This run uses the IHP SG13G2 PDK with a modified .lib file. The gates' delay, capacitance and power values were changed, so the results differ from those of the original IHP SG13G2. The other PDK files (.lef, .gds, wire RC) are unchanged.

--- src/rtl/nibble_serial_sub_pkg.sv ---
// Shared definitions for the nibble-serial subtractor: nibble width and FSM encodings.
package nibble_serial_sub_pkg;

    localparam int NIB_W = 4;

    typedef enum logic [1:0] {
        ST_IDLE = 2'd0,
        ST_RUN  = 2'd1,
        ST_DONE = 2'd2
    } state_t;

endpackage

--- src/rtl/sub4_slice.sv ---
// 4-bit combinational borrow-ripple subtract slice: s = x - y - bi, bo = borrow out.
module sub4_slice
    import nibble_serial_sub_pkg::*;
(
    input  logic [NIB_W-1:0] x,
    input  logic [NIB_W-1:0] y,
    input  logic             bi,
    output logic [NIB_W-1:0] s,
    output logic             bo
);

    logic [NIB_W:0] br;

    assign br[0] = bi;

    for (genvar i = 0; i < NIB_W; i++) begin : g_bit
        assign s[i]    = x[i] ^ y[i] ^ br[i];
        assign br[i+1] = (~x[i] & y[i]) | (br[i] & ~(x[i] ^ y[i]));
    end

    assign bo = br[NIB_W];

endmodule

--- src/rtl/nibble_serial_sub.sv ---
// Multi-word subtractor d = a - b - bin, computed one nibble per clock through a
// single 4-bit slice with the borrow carried in a flop between nibbles.
module nibble_serial_sub
    import nibble_serial_sub_pkg::*;
#(
    parameter int WIDTH = 16
) (
    input  logic             clk,
    input  logic             rst_n,
    input  logic             start,
    input  logic [WIDTH-1:0] a,
    input  logic [WIDTH-1:0] b,
    input  logic             bin,
    output logic             busy,
    output logic             done,
    output logic [WIDTH-1:0] d,
    output logic             bout,
    output logic             zero
);

    localparam int NNIB  = WIDTH / NIB_W;
    localparam int IDX_W = $clog2(NNIB);
    localparam logic [IDX_W-1:0] IDX_LAST = IDX_W'(NNIB - 1);

    state_t           state;
    logic [IDX_W-1:0] idx;
    logic             brw;
    logic [WIDTH-1:0] op_a;
    logic [WIDTH-1:0] op_b;

    logic [NIB_W-1:0] nib_x;
    logic [NIB_W-1:0] nib_y;
    logic [NIB_W-1:0] nib_s;
    logic             nib_bo;
    logic [WIDTH-1:0] d_nxt;

    assign nib_x = op_a[int'(idx)*NIB_W +: NIB_W];
    assign nib_y = op_b[int'(idx)*NIB_W +: NIB_W];

    sub4_slice u_slice (
        .x  (nib_x),
        .y  (nib_y),
        .bi (brw),
        .s  (nib_s),
        .bo (nib_bo)
    );

    // zero must see the fully assembled word, including the nibble written this edge
    always_comb begin
        d_nxt = d;
        d_nxt[int'(idx)*NIB_W +: NIB_W] = nib_s;
    end

    // Operands are data only: loaded on an accepted start, never reset.
    always_ff @(posedge clk) begin
        if (state == ST_IDLE && start) begin
            op_a <= a;
            op_b <= b;
        end
    end

    always_ff @(posedge clk or negedge rst_n) begin
        if (!rst_n) begin
            state <= ST_IDLE;
            idx   <= '0;
            brw   <= 1'b0;
            busy  <= 1'b0;
            done  <= 1'b0;
            d     <= '0;
            bout  <= 1'b0;
            zero  <= 1'b0;
        end else begin
            case (state)
                ST_IDLE: begin
                    done <= 1'b0;
                    if (start) begin
                        busy  <= 1'b1;
                        idx   <= '0;
                        brw   <= bin;
                        state <= ST_RUN;
                    end
                end
                ST_RUN: begin
                    d   <= d_nxt;
                    brw <= nib_bo;
                    if (idx == IDX_LAST) begin
                        bout  <= nib_bo;
                        zero  <= (d_nxt == '0);
                        done  <= 1'b1;
                        state <= ST_DONE;
                    end else begin
                        idx <= idx + 1'b1;
                    end
                end
                ST_DONE: begin
                    done  <= 1'b0;
                    busy  <= 1'b0;
                    state <= ST_IDLE;
                end
                default: begin
                    done  <= 1'b0;
                    busy  <= 1'b0;
                    state <= ST_IDLE;
                end
            endcase
        end
    end

endmodule
--- config.mk ---
export PLATFORM = ihp-sg13g2
export DESIGN_NAME = nibble_serial_sub
export DESIGN_NICKNAME = d
export VERILOG_FILES = /design/src/rtl/nibble_serial_sub_pkg.sv /design/src/rtl/sub4_slice.sv /design/src/rtl/nibble_serial_sub.sv
export SDC_FILE = /design/constraint.sdc
export NUM_CORES = 1
export LEC_CHECK = 0
export BUFFER_PORTS_ARGS = -buffer_cell sg13g2_buf_2
export CAP_MARGIN = 20
export CORE_ASPECT_RATIO = 1.5
export CORE_MARGIN = 20
export CORE_UTILIZATION = 40
export DETAILED_ROUTE_END_ITERATION = 12
export GPL_TIMING_DRIVEN = 0
export LIB_FILES = /design/modified/sg13g2_stdcell_typ_1p20V_25C.lib
export PLACE_DENSITY = 0.68
export RECOVER_POWER = 25
export SETUP_SLACK_MARGIN = 0.2
export SYNTH_ARGS = -nofsm -noshare
export SYNTH_HDL_FRONTEND = slang
export SYNTH_SLANG_ARGS = --single-unit
--- constraint.sdc ---
create_clock -name clk -period 1.5 [get_ports clk]
set_input_delay 0.375 -clock clk [delete_from_list [all_inputs] [get_ports clk]]
set_output_delay 0.375 -clock clk [all_outputs]
set_load 0.1 [all_outputs]
--- ihp-sg13g2_excerpts/config.mk ---
# From ihp-sg13g2/config.mk (excerpt)
# The design's config.mk overrides what is set with ?=.
export DONT_USE_CELLS += \
sg13g2_lgcp_1 \
sg13g2_sighold \
sg13g2_slgcp_1 \
sg13g2_dfrbp_2
export IO_PLACER_V ?= Metal2
export IO_PLACER_H ?= Metal3
export CORE_MARGIN ?= 17.5
export PLACE_DENSITY ?= 0.65
export MIN_ROUTING_LAYER    ?= Metal2
export MAX_ROUTING_LAYER    ?= Metal5
--- ihp-sg13g2_excerpts/tech.lef ---
# From ihp-sg13g2/lef/sg13g2_tech.lef (excerpt)
LAYER Metal1
  TYPE ROUTING ;
  DIRECTION HORIZONTAL ;
  PITCH 0.42 ;
  WIDTH 0.16 ;
END Metal1
LAYER Metal2
  TYPE ROUTING ;
  DIRECTION VERTICAL ;
  PITCH 0.48 ;
  WIDTH 0.20 ;
END Metal2
LAYER Metal3
  TYPE ROUTING ;
  DIRECTION HORIZONTAL ;
  PITCH 0.42 ;
  WIDTH 0.20 ;
END Metal3
LAYER Metal4
  TYPE ROUTING ;
  DIRECTION VERTICAL ;
  PITCH 0.48 ;
  WIDTH 0.20 ;
END Metal4
LAYER Metal5
  TYPE ROUTING ;
  DIRECTION HORIZONTAL ;
  PITCH 0.42 ;
  WIDTH 0.20 ;
END Metal5
# From ihp-sg13g2/lef/sg13g2_stdcell.lef (excerpt)
SITE CoreSite
  CLASS CORE ;
  SIZE 0.48 BY 3.78 ;
END CoreSite
--- ihp-sg13g2_excerpts/setRC.tcl ---
# From ihp-sg13g2/setRC.tcl (excerpt)
# kohm/um and pF/um, for estimates until the routed wires are extracted.
set_layer_rc -layer Metal2 -resistance 2.53519E-03 -capacitance 1.69121E-04
set_layer_rc -layer Metal3 -resistance 1.54329E-03 -capacitance 1.82832E-04
set_layer_rc -layer Metal4 -resistance 6.31424E-04 -capacitance 1.66454E-04
set_layer_rc -layer Metal5 -resistance 6.84051E-04 -capacitance 8.57431E-05
set_wire_rc -signal -resistance 2.07259E-03 -capacitance 1.73072E-04
set_wire_rc -clock -resistance 2.48603E-03 -capacitance 1.44812E-04
--- ihp-sg13g2_excerpts/modified/cells.lib ---
/* modified .lib: these are not the original PDK's values */
/* An excerpt, not the whole library; the values are the modified ones that the flow read. It holds,
   for a selection of cell families, the type with the most instances after synthesis of the first
   run. Some cells of the worst setup path after synthesis of the first run are included. Some of
   that path's arcs have their delay table, with only the index points near the path's slews and
   loads. Where several tables fit an arc's edges, the slowest sets its delay; tables that set no
   delay on this path are left out. Further tables are examples, with their first few index points
   only. Everything else is left out. */
/* /design/modified/sg13g2_stdcell_typ_1p20V_25C.lib (modified) */
library (sg13g2_stdcell_typ_1p20V_25C) {
  delay_model : table_lookup;
  capacitive_load_unit (1,pf);
  leakage_power_unit : "1pW";
  time_unit : "1ns";
  voltage_unit : "1V";
  nom_voltage : 1.2;
  power_lut_template (POWER_7x7ds1) {
    variable_1 : input_transition_time;
    variable_2 : total_output_net_capacitance;
  }
  lu_table_template (TIMING_DELAY_7x7ds1) {
    variable_1 : input_net_transition;
    variable_2 : total_output_net_capacitance;
  }
  power_lut_template (passive_POWER_7x1ds1) {
    variable_1 : input_transition_time;
  }
  cell (sg13g2_a21oi_1) {
    area : 9.072;
    cell_leakage_power : 84.713;
    pin (Y) {
      direction : "output";
      function : "!((A1*A2)+B1)";
      timing () {
        related_pin : "A1";
        timing_sense : negative_unate;
        timing_type : combinational;
        cell_rise (TIMING_DELAY_7x7ds1) {
          index_1 ("0.0186, 0.0966, 0.174");
          index_2 ("0.001, 0.0234, 0.039");
          values ( \
            "0.0318989, 0.121518, 0.18274", \
            "0.0494005, 0.14359, 0.205101", \
            "0.0589809, 0.162147, 0.224441" \
          );
        }
      }
    }
    pin (A1) {
      direction : "input";
      capacitance : 0.00358656;
    }
    pin (A2) {
      direction : "input";
      capacitance : 0.00362889;
    }
    pin (B1) {
      direction : "input";
      capacitance : 0.00342517;
    }
  }
  cell (sg13g2_and2_1) {
    area : 9.072;
    cell_leakage_power : 105.96;
    pin (X) {
      direction : "output";
      function : "(A*B)";
      timing () {
        related_pin : "A";
        timing_sense : positive_unate;
        timing_type : combinational;
        cell_rise (TIMING_DELAY_7x7ds1) {
          index_1 ("0.0186, 0.0966");
          index_2 ("0.001, 0.0234, 0.039");
          values ( \
            "0.0503861, 0.102662, 0.135877", \
            "0.0748503, 0.127866, 0.161023" \
          );
        }
      }
    }
    pin (A) {
      direction : "input";
      capacitance : 0.00261884;
    }
    pin (B) {
      direction : "input";
      capacitance : 0.0026122;
    }
  }
  cell (sg13g2_buf_1) {
    area : 7.2576;
    cell_leakage_power : 84.9441;
    pin (X) {
      direction : "output";
      function : "A";
      timing () {
        related_pin : "A";
        timing_sense : positive_unate;
        timing_type : combinational;
        cell_rise (TIMING_DELAY_7x7ds1) {
          index_1 ("0.0186, 0.0966, 0.174");
          index_2 ("0.001, 0.0234, 0.039, 0.0648");
          values ( \
            "0.056659, 0.131459, 0.181136, 0.263134", \
            "0.0945907, 0.17012, 0.219877, 0.301747", \
            "0.118318, 0.194688, 0.244351, 0.326358" \
          );
        }
      }
    }
    pin (A) {
      direction : "input";
      capacitance : 0.00262553;
    }
  }
  cell (sg13g2_dfrbpq_1) {
    area : 48.9888;
    cell_leakage_power : 260.363;
    pin (Q) {
      direction : "output";
      function : "IQ";
      timing () {
        related_pin : "CLK";
        timing_sense : non_unate;
        timing_type : rising_edge;
        cell_rise (TIMING_DELAY_7x7ds1) {
          index_1 ("0.0186, 0.0966");
          index_2 ("0.001, 0.0234, 0.039");
          values ( \
            "0.154749, 0.21934, 0.262223", \
            "0.191944, 0.257105, 0.300103" \
          );
        }
      }
    }
    pin (CLK) {
      direction : "input";
      capacitance : 0.00315744;
      internal_power () {
        rise_power (passive_POWER_7x1ds1) {
          index_1 ("0.0186, 0.0966, 0.174");
          values ( \
            "0.0142504, 0.013752, 0.0137861" \
          );
        }
      }
    }
    pin (D) {
      direction : "input";
      capacitance : 0.00161837;
    }
    pin (RESET_B) {
      direction : "input";
      capacitance : 0.00579879;
    }
    ff (IQ,IQN) {
      clear : "RESET_B'";
      clocked_on : "CLK";
      next_state : "D";
    }
  }
  cell (sg13g2_inv_1) {
    area : 5.4432;
    cell_leakage_power : 40.9521;
    pin (Y) {
      direction : "output";
      function : "!(A)";
      timing () {
        related_pin : "A";
        timing_sense : negative_unate;
        timing_type : combinational;
        cell_fall (TIMING_DELAY_7x7ds1) {
          index_1 ("0.0186, 0.0966");
          index_2 ("0.001, 0.0234");
          values ( \
            "0.019685, 0.0714267", \
            "0.0392874, 0.116671" \
          );
        }
      }
    }
    pin (A) {
      direction : "input";
      capacitance : 0.00240866;
    }
  }
  cell (sg13g2_mux2_1) {
    area : 18.144;
    cell_leakage_power : 152.73;
    pin (X) {
      direction : "output";
      function : "(!S*A0)+(S*A1)";
      timing () {
        related_pin : "S";
        timing_sense : negative_unate;
        timing_type : combinational;
        when : "(A0 * !A1)";
        cell_fall (TIMING_DELAY_7x7ds1) {
          index_1 ("0.0966, 0.174, 0.3294, 0.6408");
          index_2 ("0.001, 0.0234");
          values ( \
            "0.21499, 0.297496", \
            "0.241582, 0.323941", \
            "0.279728, 0.362204", \
            "0.335521, 0.418027" \
          );
        }
      }
      internal_power () {
        related_pin : "S";
        rise_power (POWER_7x7ds1) {
          index_1 ("0.0186, 0.0966, 0.174");
          index_2 ("0.001, 0.0234");
          values ( \
            "0.0118906, 0.0123892", \
            "0.0117709, 0.0122442", \
            "0.01173, 0.0121106" \
          );
        }
      }
    }
    pin (A0) {
      direction : "input";
      capacitance : 0.00300299;
    }
    pin (A1) {
      direction : "input";
      capacitance : 0.00311538;
    }
    pin (S) {
      direction : "input";
      capacitance : 0.00545433;
    }
  }
  cell (sg13g2_nand2_1) {
    area : 7.2576;
    cell_leakage_power : 60.9342;
    pin (Y) {
      direction : "output";
      function : "!(A*B)";
      timing () {
        related_pin : "A";
        timing_sense : negative_unate;
        timing_type : combinational;
        cell_rise (TIMING_DELAY_7x7ds1) {
          index_1 ("0.0186, 0.0966");
          index_2 ("0.001, 0.0234, 0.039");
          values ( \
            "0.0165841, 0.063408, 0.0949701", \
            "0.0319051, 0.0945445, 0.127232" \
          );
        }
      }
    }
    pin (A) {
      direction : "input";
      capacitance : 0.00317452;
    }
    pin (B) {
      direction : "input";
      capacitance : 0.00327593;
    }
  }
  cell (sg13g2_nor3_1) {
    area : 9.072;
    cell_leakage_power : 65.608;
    pin (Y) {
      direction : "output";
      function : "!(A+B+C)";
      timing () {
        related_pin : "A";
        timing_sense : negative_unate;
        timing_type : combinational;
        cell_rise (TIMING_DELAY_7x7ds1) {
          index_1 ("0.0186, 0.0966, 0.174");
          index_2 ("0.001, 0.0234");
          values ( \
            "0.0583426, 0.209458", \
            "0.0777784, 0.230268", \
            "0.089582, 0.246759" \
          );
        }
      }
    }
    pin (A) {
      direction : "input";
      capacitance : 0.00361318;
    }
    pin (B) {
      direction : "input";
      capacitance : 0.00362671;
    }
    pin (C) {
      direction : "input";
      capacitance : 0.00347851;
    }
  }
  cell (sg13g2_o21ai_1) {
    area : 9.072;
    cell_leakage_power : 60.7872;
    pin (Y) {
      direction : "output";
      function : "!((A1+A2)*B1)";
      timing () {
        related_pin : "A1";
        timing_sense : negative_unate;
        timing_type : combinational;
        cell_rise (TIMING_DELAY_7x7ds1) {
          index_1 ("0.0186, 0.0966");
          index_2 ("0.001, 0.0234, 0.039");
          values ( \
            "0.0648363, 0.216918, 0.321054", \
            "0.0924879, 0.248351, 0.352762" \
          );
        }
      }
      internal_power () {
        related_pin : "B1";
        rise_power (POWER_7x7ds1) {
          index_1 ("0.0186, 0.0966, 0.174");
          index_2 ("0.001, 0.0234, 0.039");
          values ( \
            "0.00195054, 0.00254204, 0.00253326", \
            "0.0017739, 0.00227019, 0.00231508", \
            "0.00194467, 0.00210359, 0.00226063" \
          );
        }
      }
    }
    pin (A1) {
      direction : "input";
      capacitance : 0.00306811;
    }
    pin (A2) {
      direction : "input";
      capacitance : 0.00303995;
    }
    pin (B1) {
      direction : "input";
      capacitance : 0.00292076;
    }
  }
  cell (sg13g2_or2_1) {
    area : 9.072;
    cell_leakage_power : 94.2139;
    pin (X) {
      direction : "output";
      function : "(A+B)";
      timing () {
        related_pin : "A";
        timing_sense : positive_unate;
        timing_type : combinational;
        cell_rise (TIMING_DELAY_7x7ds1) {
          index_1 ("0.0186, 0.0966");
          index_2 ("0.001, 0.0234, 0.039");
          values ( \
            "0.049039, 0.106437, 0.144223", \
            "0.0813714, 0.139224, 0.177057" \
          );
        }
      }
    }
    pin (A) {
      direction : "input";
      capacitance : 0.00266625;
    }
    pin (B) {
      direction : "input";
      capacitance : 0.00248089;
    }
  }
  cell (sg13g2_tiehi) {
    area : 7.2576;
    cell_leakage_power : 42.9689;
    pin (L_HI) {
      direction : "output";
      function : "1";
    }
  }
  cell (sg13g2_xnor2_1) {
    area : 14.5152;
    cell_leakage_power : 97.3835;
    pin (Y) {
      direction : "output";
      function : "!(A^B)";
      timing () {
        related_pin : "A";
        timing_sense : non_unate;
        timing_type : combinational;
        cell_rise (TIMING_DELAY_7x7ds1) {
          index_1 ("0.0186, 0.0966");
          index_2 ("0.001, 0.0234, 0.039");
          values ( \
            "0.0435169, 0.149132, 0.221078", \
            "0.0655502, 0.174866, 0.247103" \
          );
        }
      }
    }
    pin (A) {
      direction : "input";
      capacitance : 0.00489096;
    }
    pin (B) {
      direction : "input";
      capacitance : 0.00442683;
    }
  }
}
(results with the modified .lib)
# Cells and area after synthesis of the first run, for the excerpt's cell types
[synth_cell_usage]
columns = ["lib_cell", "n", "total_area_um2"]
rows = [
  ["dfrbpq_1", 57, 2792.4],
  ["mux2_1", 45, 816.5],
  ["nand2_1", 15, 108.9],
  ["o21ai_1", 13, 117.9],
  ["inv_1", 12, 65.3],
  ["nor3_1", 7, 63.5],
  ["a21oi_1", 4, 36.3],
  ["buf_1", 4, 29.0],
  ["xnor2_1", 2, 29.0],
  ["and2_1", 2, 18.1],
  ["or2_1", 2, 18.1],
  ["tiehi", 1, 7.3],
  ["other types (17)", 46, 787.4],
  ["all cells", 210, 4889.8],
]

# Worst setup path after synthesis of the first run, arc by arc
# No wires, ideal clock.
[synth_launch]
kind = "in2reg"
port_arrival_ns = 0.3750
[synth_arcs]
columns = ["lib_cell", "pins", "edge_in_out", "input_transition_ns", "fanout", "load_pF", "cell_delay_ns"]
rows = [
  ["inv_1", "A to Y", "rise to fall", 0.0000, 1, 0.0037, 0.0204],
  ["nor3_1", "A to Y", "fall to rise", 0.0144, 1, 0.0027, 0.0685],
  ["buf_1", "A to X", "rise to rise", 0.0599, 8, 0.0355, 0.1905],
  ["buf_1", "A to X", "rise to rise", 0.1739, 10, 0.0550, 0.2953],
  ["mux2_1", "S to X", "rise to fall", 0.2642, 1, 0.0016, 0.2660],
]
[synth_path_end]
arrival_ns = 1.2158
t_required_ns = 1.3766
setup_slack_ns = 0.1608

(results with the modified .lib)
==> results of run 1 <==
-- routing by layer --
layer / global-route usage / wire length [um]
Metal3: 0.08378 / 3738
Metal5: 0 / 0
Metal4: 0.0008314 / 141
Metal2: 0.1646 / 5474
-- stage by stage --
step | worst slack [ns] | setup TNS, ns
final | 0.06076 | 0
after global routing | -0.03157 | -0.1015
after CTS | 0.07519 | 0
after detailed placement | -0.3256 | -8.525
after global placement | -0.1786 | -4.251
after floorplan | 0.1608 | 0
-- what timing repair did --
action,in CTS,in global routing
setup buffers,10,2
resized for setup,20,18
pin swaps,12,7
setup endpoints to repair,41,45
-- placed cells by master (no fill, tap or decap), drive strengths merged, types with 2 or more instances in the layout --
cell / synthesis / final
nor2: 6 / 6
nand2b: 6 / 6
mux4: 8 / 8
nand2: 15 / 15
buf: 8 / 108
and2: 2 / 2
a21oi: 4 / 4
nand4: 3 / 3
nand3: 2 / 2
xnor2: 2 / 2
o21ai: 13 / 13
a221oi: 3 / 3
dfrbpq: 57 / 57
xor2: 2 / 2
inv: 12 / 12
nor2b: 3 / 3
nor3: 7 / 7
tiehi: 1 / 32
a21o: 2 / 2
or2: 3 / 3
nor4: 3 / 3
mux2: 45 / 45
-- state kept, by name, summed over array words and instances, names as in the netlist --
register / count
state: 2
busy: 1
done: 1
op_a: 16
d: 16
op_b: 16
brw: 1
zero: 1
bout: 1
idx: 2
-- path summary, 6_finish.rpt --
path,startpoint,end,slack (ns),depth (start not counted)
worst min-delay path,bin,brw,0.16,3
min in group asynchronous,rst_n,d[2],0.43,2
worst min register to register,d[15],d[15],0.27,2
worst max-delay path,idx[0],zero,0.06,10
worst max register to register,idx[0],zero,0.06,10
max in group asynchronous,rst_n,d[8],0.69,3
-- cell type report --
cell class | instances | share of cell area
Tie cell | 32 | 0.03617
Inverter | 12 | 0.01159
Multi-Input combinational cell | 132 | 0.2995
Clock buffer | 24 | 0.07092
Timing Repair Buffer | 76 | 0.1224
Sequential cell | 57 | 0.4352
Buffer | 8 | 0.02430
-- cells by family (layout without fill, tap and decap cells) --
family,count (synthesis),after routing,synth area share
DFF,57,57,0.5711
muxes,53,53,0.2293
and+or+nand+nor,52,52,0.09462
buffers and inverters,20,120,0.04379
AOI/OAI and AO/OA,23,23,0.04786
other,1,32,0.001484
xor gates and xnor gates,4,4,0.01187
-- critical path, cell delays in order (launching register included) --
cell	delay (ns)
dfrbpq_2	0.21
buf_16	0.10
buf_16	0.08
buf_16	0.08
mux4_1	0.28
nand2b_1	0.13
nand2_1	0.07
nor2_1	0.03
a221oi_1	0.10
buf_2	0.15
a21o_1	0.08
==> impl_metrics.json, run 1 <==
{
  "clkSinkCount": 57,
  "yosysWarnings": 1,
  "layout.nets": 372,
  "drt-initial-drc-count": 84,
  "ios": 56,
  "synth_area_leaders": "dfrbpq_1 (57%), mux2_1 (17%), mux4_1 (6.2%)",
  "clock_tree.root_cell": "buf_4",
  "synth_cells": 210,
  "numCtsBuffers": 17,
  "crit_required_ns": 1.79,
  "fmax_ghz": 0.6948,
  "timing.final.crit_share": 0.9595,
  "drc": 0,
  "tightest_slew_ns": 0.2788,
  "die-area_um2": 22850,
  "hpwl_um": 6975,
  "htree_levels": 4,
  "initial_utilization": 0.4118,
  "gp_congestion": 0.5086,
  "setup_violations": 0,
  "num_rows": 35,
  "crit_path_start_kind": "register",
  "clk_latency_ns": 0.41,
  "yosysTopAreaCell": "dfrbpq_1",
  "yosysTopAreaCellShare": 0.5711,
  "n_antenna_cell": 0,
  "crit_fanout": 5,
  "slew_headroom": 0.8888,
  "worstSetupEndpointType": "register",
  "wl_per_cell_um": 27.43,
  "overflow": 0,
  "finish.utilization": 0.5407,
  "drv_cap": 0,
  "grt_max_degree": 17,
  "dp.cells": 305,
  "fin_cells": 341,
  "rsz0062_at_grt": "true",
  "ys.flop_type": "dfrbpq_1",
  "synth_cell_type_count": 29,
  "fillers": 649,
  "place_area_um2": 5679,
  "io_buffer_count": 55,
  "clk_path_buf_depth": 2,
  "clkTransAtPathRegs_ns": 0.04,
  "grt_antenna_before_repair": 0,
  "whs_ns": 0.1626,
  "grt_pass1_vias": 2035,
  "routed_via_density": 5.625,
  "grt_use_total": 0.05946,
  "ys_top_cells_by_count": "dfrbpq_1 (57), mux2_1 (45), nand2_1 (15)",
  "ant_nets": 0,
  "first_pass_iters": 4,
  "syn2layout_area_growth_pct": 31.32,
  "drv_slew": 0,
  "skew_ns": 0.006251,
  "tap_cells": 0,
  "routed_wl_um": 9354,
  "worstPathArrival_ns": 1.73,
  "synth_most_common_cell": "dfrbpq_1",
  "status": "finished, violations left",
  "violations": "fanout limit",
  "multi_input_area_um2": 1923,
  "regArea_um2": 2794,
  "dr_total_vias": 1918,
  "fin_area_um2": 6421,
  "synth_area_per_cell_um2": 23.28,
  "grt_pass1_wl_um": 14320,
  "postCtsHoldBufs": 0,
  "synth_area_um2": 4890,
  "dieWidth_um": 130.3,
  "period_minus_slack_ns": 1.439,
  "ys_seq_area_frac": 0.5711,
  "drv_fanout": 1,
  "core_area_um2": 11880,
  "criticalPathCategory": "register to register",
  "tritoncts": "done",
  "synth-seq-cells": 57,
  "layout-drive-gt1-share": 0.3138,
  "hold_viol": 0,
  "hp-class": "primary input to register",
  "die_y_um": 175.4
}
Power of run 1 is left out: the tool's default activity adds up to more than one toggle a clock period on the data nets, which glitch-free logic cannot reach.
==> inputs of run 2 (changes only) <==
==> constraint.sdc (replaced) <==
create_clock -name clk -period 1.6 [get_ports clk]
set_input_delay 0.4 -clock clk [delete_from_list [all_inputs] [get_ports clk]]
set_output_delay 0.4 -clock clk [all_outputs]
set_load 0.1 [all_outputs]
(results with the modified .lib)
==> impl_metrics.json, run 2 (synthesized netlist as in run 1, its figures left out) <==
{
  "ant_nets": 0,
  "fmax_ghz": 0.6817,
  "rsz0062_at_grt": "true",
  "dp.cells": 305,
  "clk_path_buf_depth": 2,
  "drv_slew": 0,
  "num_rows": 35,
  "critPathMaxStageDelay_ns": 0.34,
  "tritoncts": "done",
  "reg_top3": "d (16), op_a (16), op_b (16)",
  "cp_slowest_cell": "mux4_1",
  "skew_ns": 0.005472,
  "gp_congestion": 0.5086,
  "grt_antenna_before_repair": 0,
  "tightest_slew_ns": 0.2782,
  "final_cell_mix": "buf_2 (67), dfrbpq_1 (56), mux2_1 (45)",
  "slew_headroom": 0.8891,
  "worstSetupEndpointType": "register",
  "status": "finished, violations left",
  "dieWidth_um": 130.3,
  "holdPathStages": 3,
  "routed_wl_um": 9216,
  "period_minus_slack_ns": 1.467,
  "core_area_um2": 11880,
  "cp_cell_sequence": "buf_16 -> buf_8 -> mux4_1 -> nand2b_1 -> nand4_1 -> a22oi_1 -> a221oi_1 -> buf_2 -> o21ai_1",
  "io_buffer_count": 55,
  "setup_violations": 0,
  "syn2layout_area_growth_pct": 30.13,
  "drc": 0,
  "criticalPathCategory": "register to register",
  "critical_path_buf_inv_count": 3,
  "drv_fanout": 1,
  "reg2reg_depth": 9,
  "grt_pass1_vias": 2035,
  "postCtsHoldBufs": 0,
  "htree_levels": 4,
  "layout_commonest_cell": "buf_2",
  "crit_fanout": 5,
  "wl_per_cell_um": 27.03,
  "crit_path_start_kind": "register",
  "initial_utilization": 0.4118,
  "ios": 56,
  "clkTransAtPathRegs_ns": 0.04,
  "die_y_um": 175.4,
  "hp-class": "primary input to register",
  "place_area_um2": 5679,
  "path_depth": 9,
  "clk_latency_ns": 0.40,
  "dr_total_vias": 1911,
  "grt_use_total": 0.05884,
  "clock_tree.root_cell": "buf_4",
  "clkSinkCount": 57,
  "hold_viol": 0,
  "crit_required_ns": 1.88,
  "numCtsBuffers": 17,
  "drv_cap": 0,
  "layout.nets": 372,
  "fin_cells": 341,
  "timing.final.crit_share": 0.9169,
  "routed_via_density": 5.604,
  "fin_area_um2": 6363,
  "worstPathArrival_ns": 1.75,
  "grt_max_degree": 17,
  "hpwl_um": 6975,
  "violations": "fanout limit",
  "die-area_um2": 22850,
  "layout-drive-gt1-share": 0.3050,
  "grt_pass1_wl_um": 14160,
  "first_pass_iters": 4,
  "tap_cells": 0,
  "overflow": 0,
  "critPathTopFamily": "multiplexers",
  "n_antenna_cell": 0,
  "drt-initial-drc-count": 87
}
-- run 2: what timing repair did --
action                     CTS  global route
setup buffers               11             1
pin swaps                    5             7
resized for setup           19             5
setup endpoints to repair   37            24
-- run 2: cell type report --
| type | count | area (um^2) |
|---|---|---|
| tie cells | 32 | 232.2 |
| fillers | 652 | 5512 |
| repair buffers | 76 | 745.7 |
| clock buffers | 24 | 455.4 |
| plain buffers | 8 | 150.6 |
| multi-input cells | 132 | 1912 |
| flip-flops and latches | 57 | 2794 |
| inverters | 12 | 72.58 |
-- run 2: worst register-to-register path: stages (launching register included) --
cell and delay (ns):
dfrbpq_2 0.21, buf_16 0.10, buf_8 0.08, mux4_1 0.34, nand2b_1 0.08, nand4_1 0.14, a22oi_1 0.09, a221oi_1 0.07
buf_2 0.14, o21ai_1 0.09
-- run 2: path summary, 6_finish.rpt --
check,startpoint,to,slack [ns]
max,idx[0],d[15],0.13
min,bin,brw,0.19
max reg2reg,idx[0],d[15],0.13
min reg2reg,d[15],d[15],0.27
max in group asynchronous,rst_n,d[8],0.77
min in group asynchronous,rst_n,d[2],0.45
-- run 2: per-layer routing --
metal,global-route usage,wire [um],vias up
Metal4,0,148,0
Metal2,0.1617,5348,848
Metal1,-,-,1036
Metal3,0.08439,3720,27
Metal5,0,0,-
-- run 2: per-stage QoR --
step / worst slack (ns) / TNS, ns / hold WS (ns) / util
final: 0.1330 / 0 / 0.1908 / 0.5358
after global routing: 0.06775 / 0 / 0.1485 / 0.5358
after CTS: 0.1670 / 0 / 0.1735 / 0.5331
after detailed placement: -0.2506 / -5.789 / 0.2677 / 0.4782
after global placement: -0.1036 / -2.209 / 0.2618 / 0.4727
after floorplan: 0.2358 / 0 / 0.2806 / -
Power of run 2 is left out for the same reason.
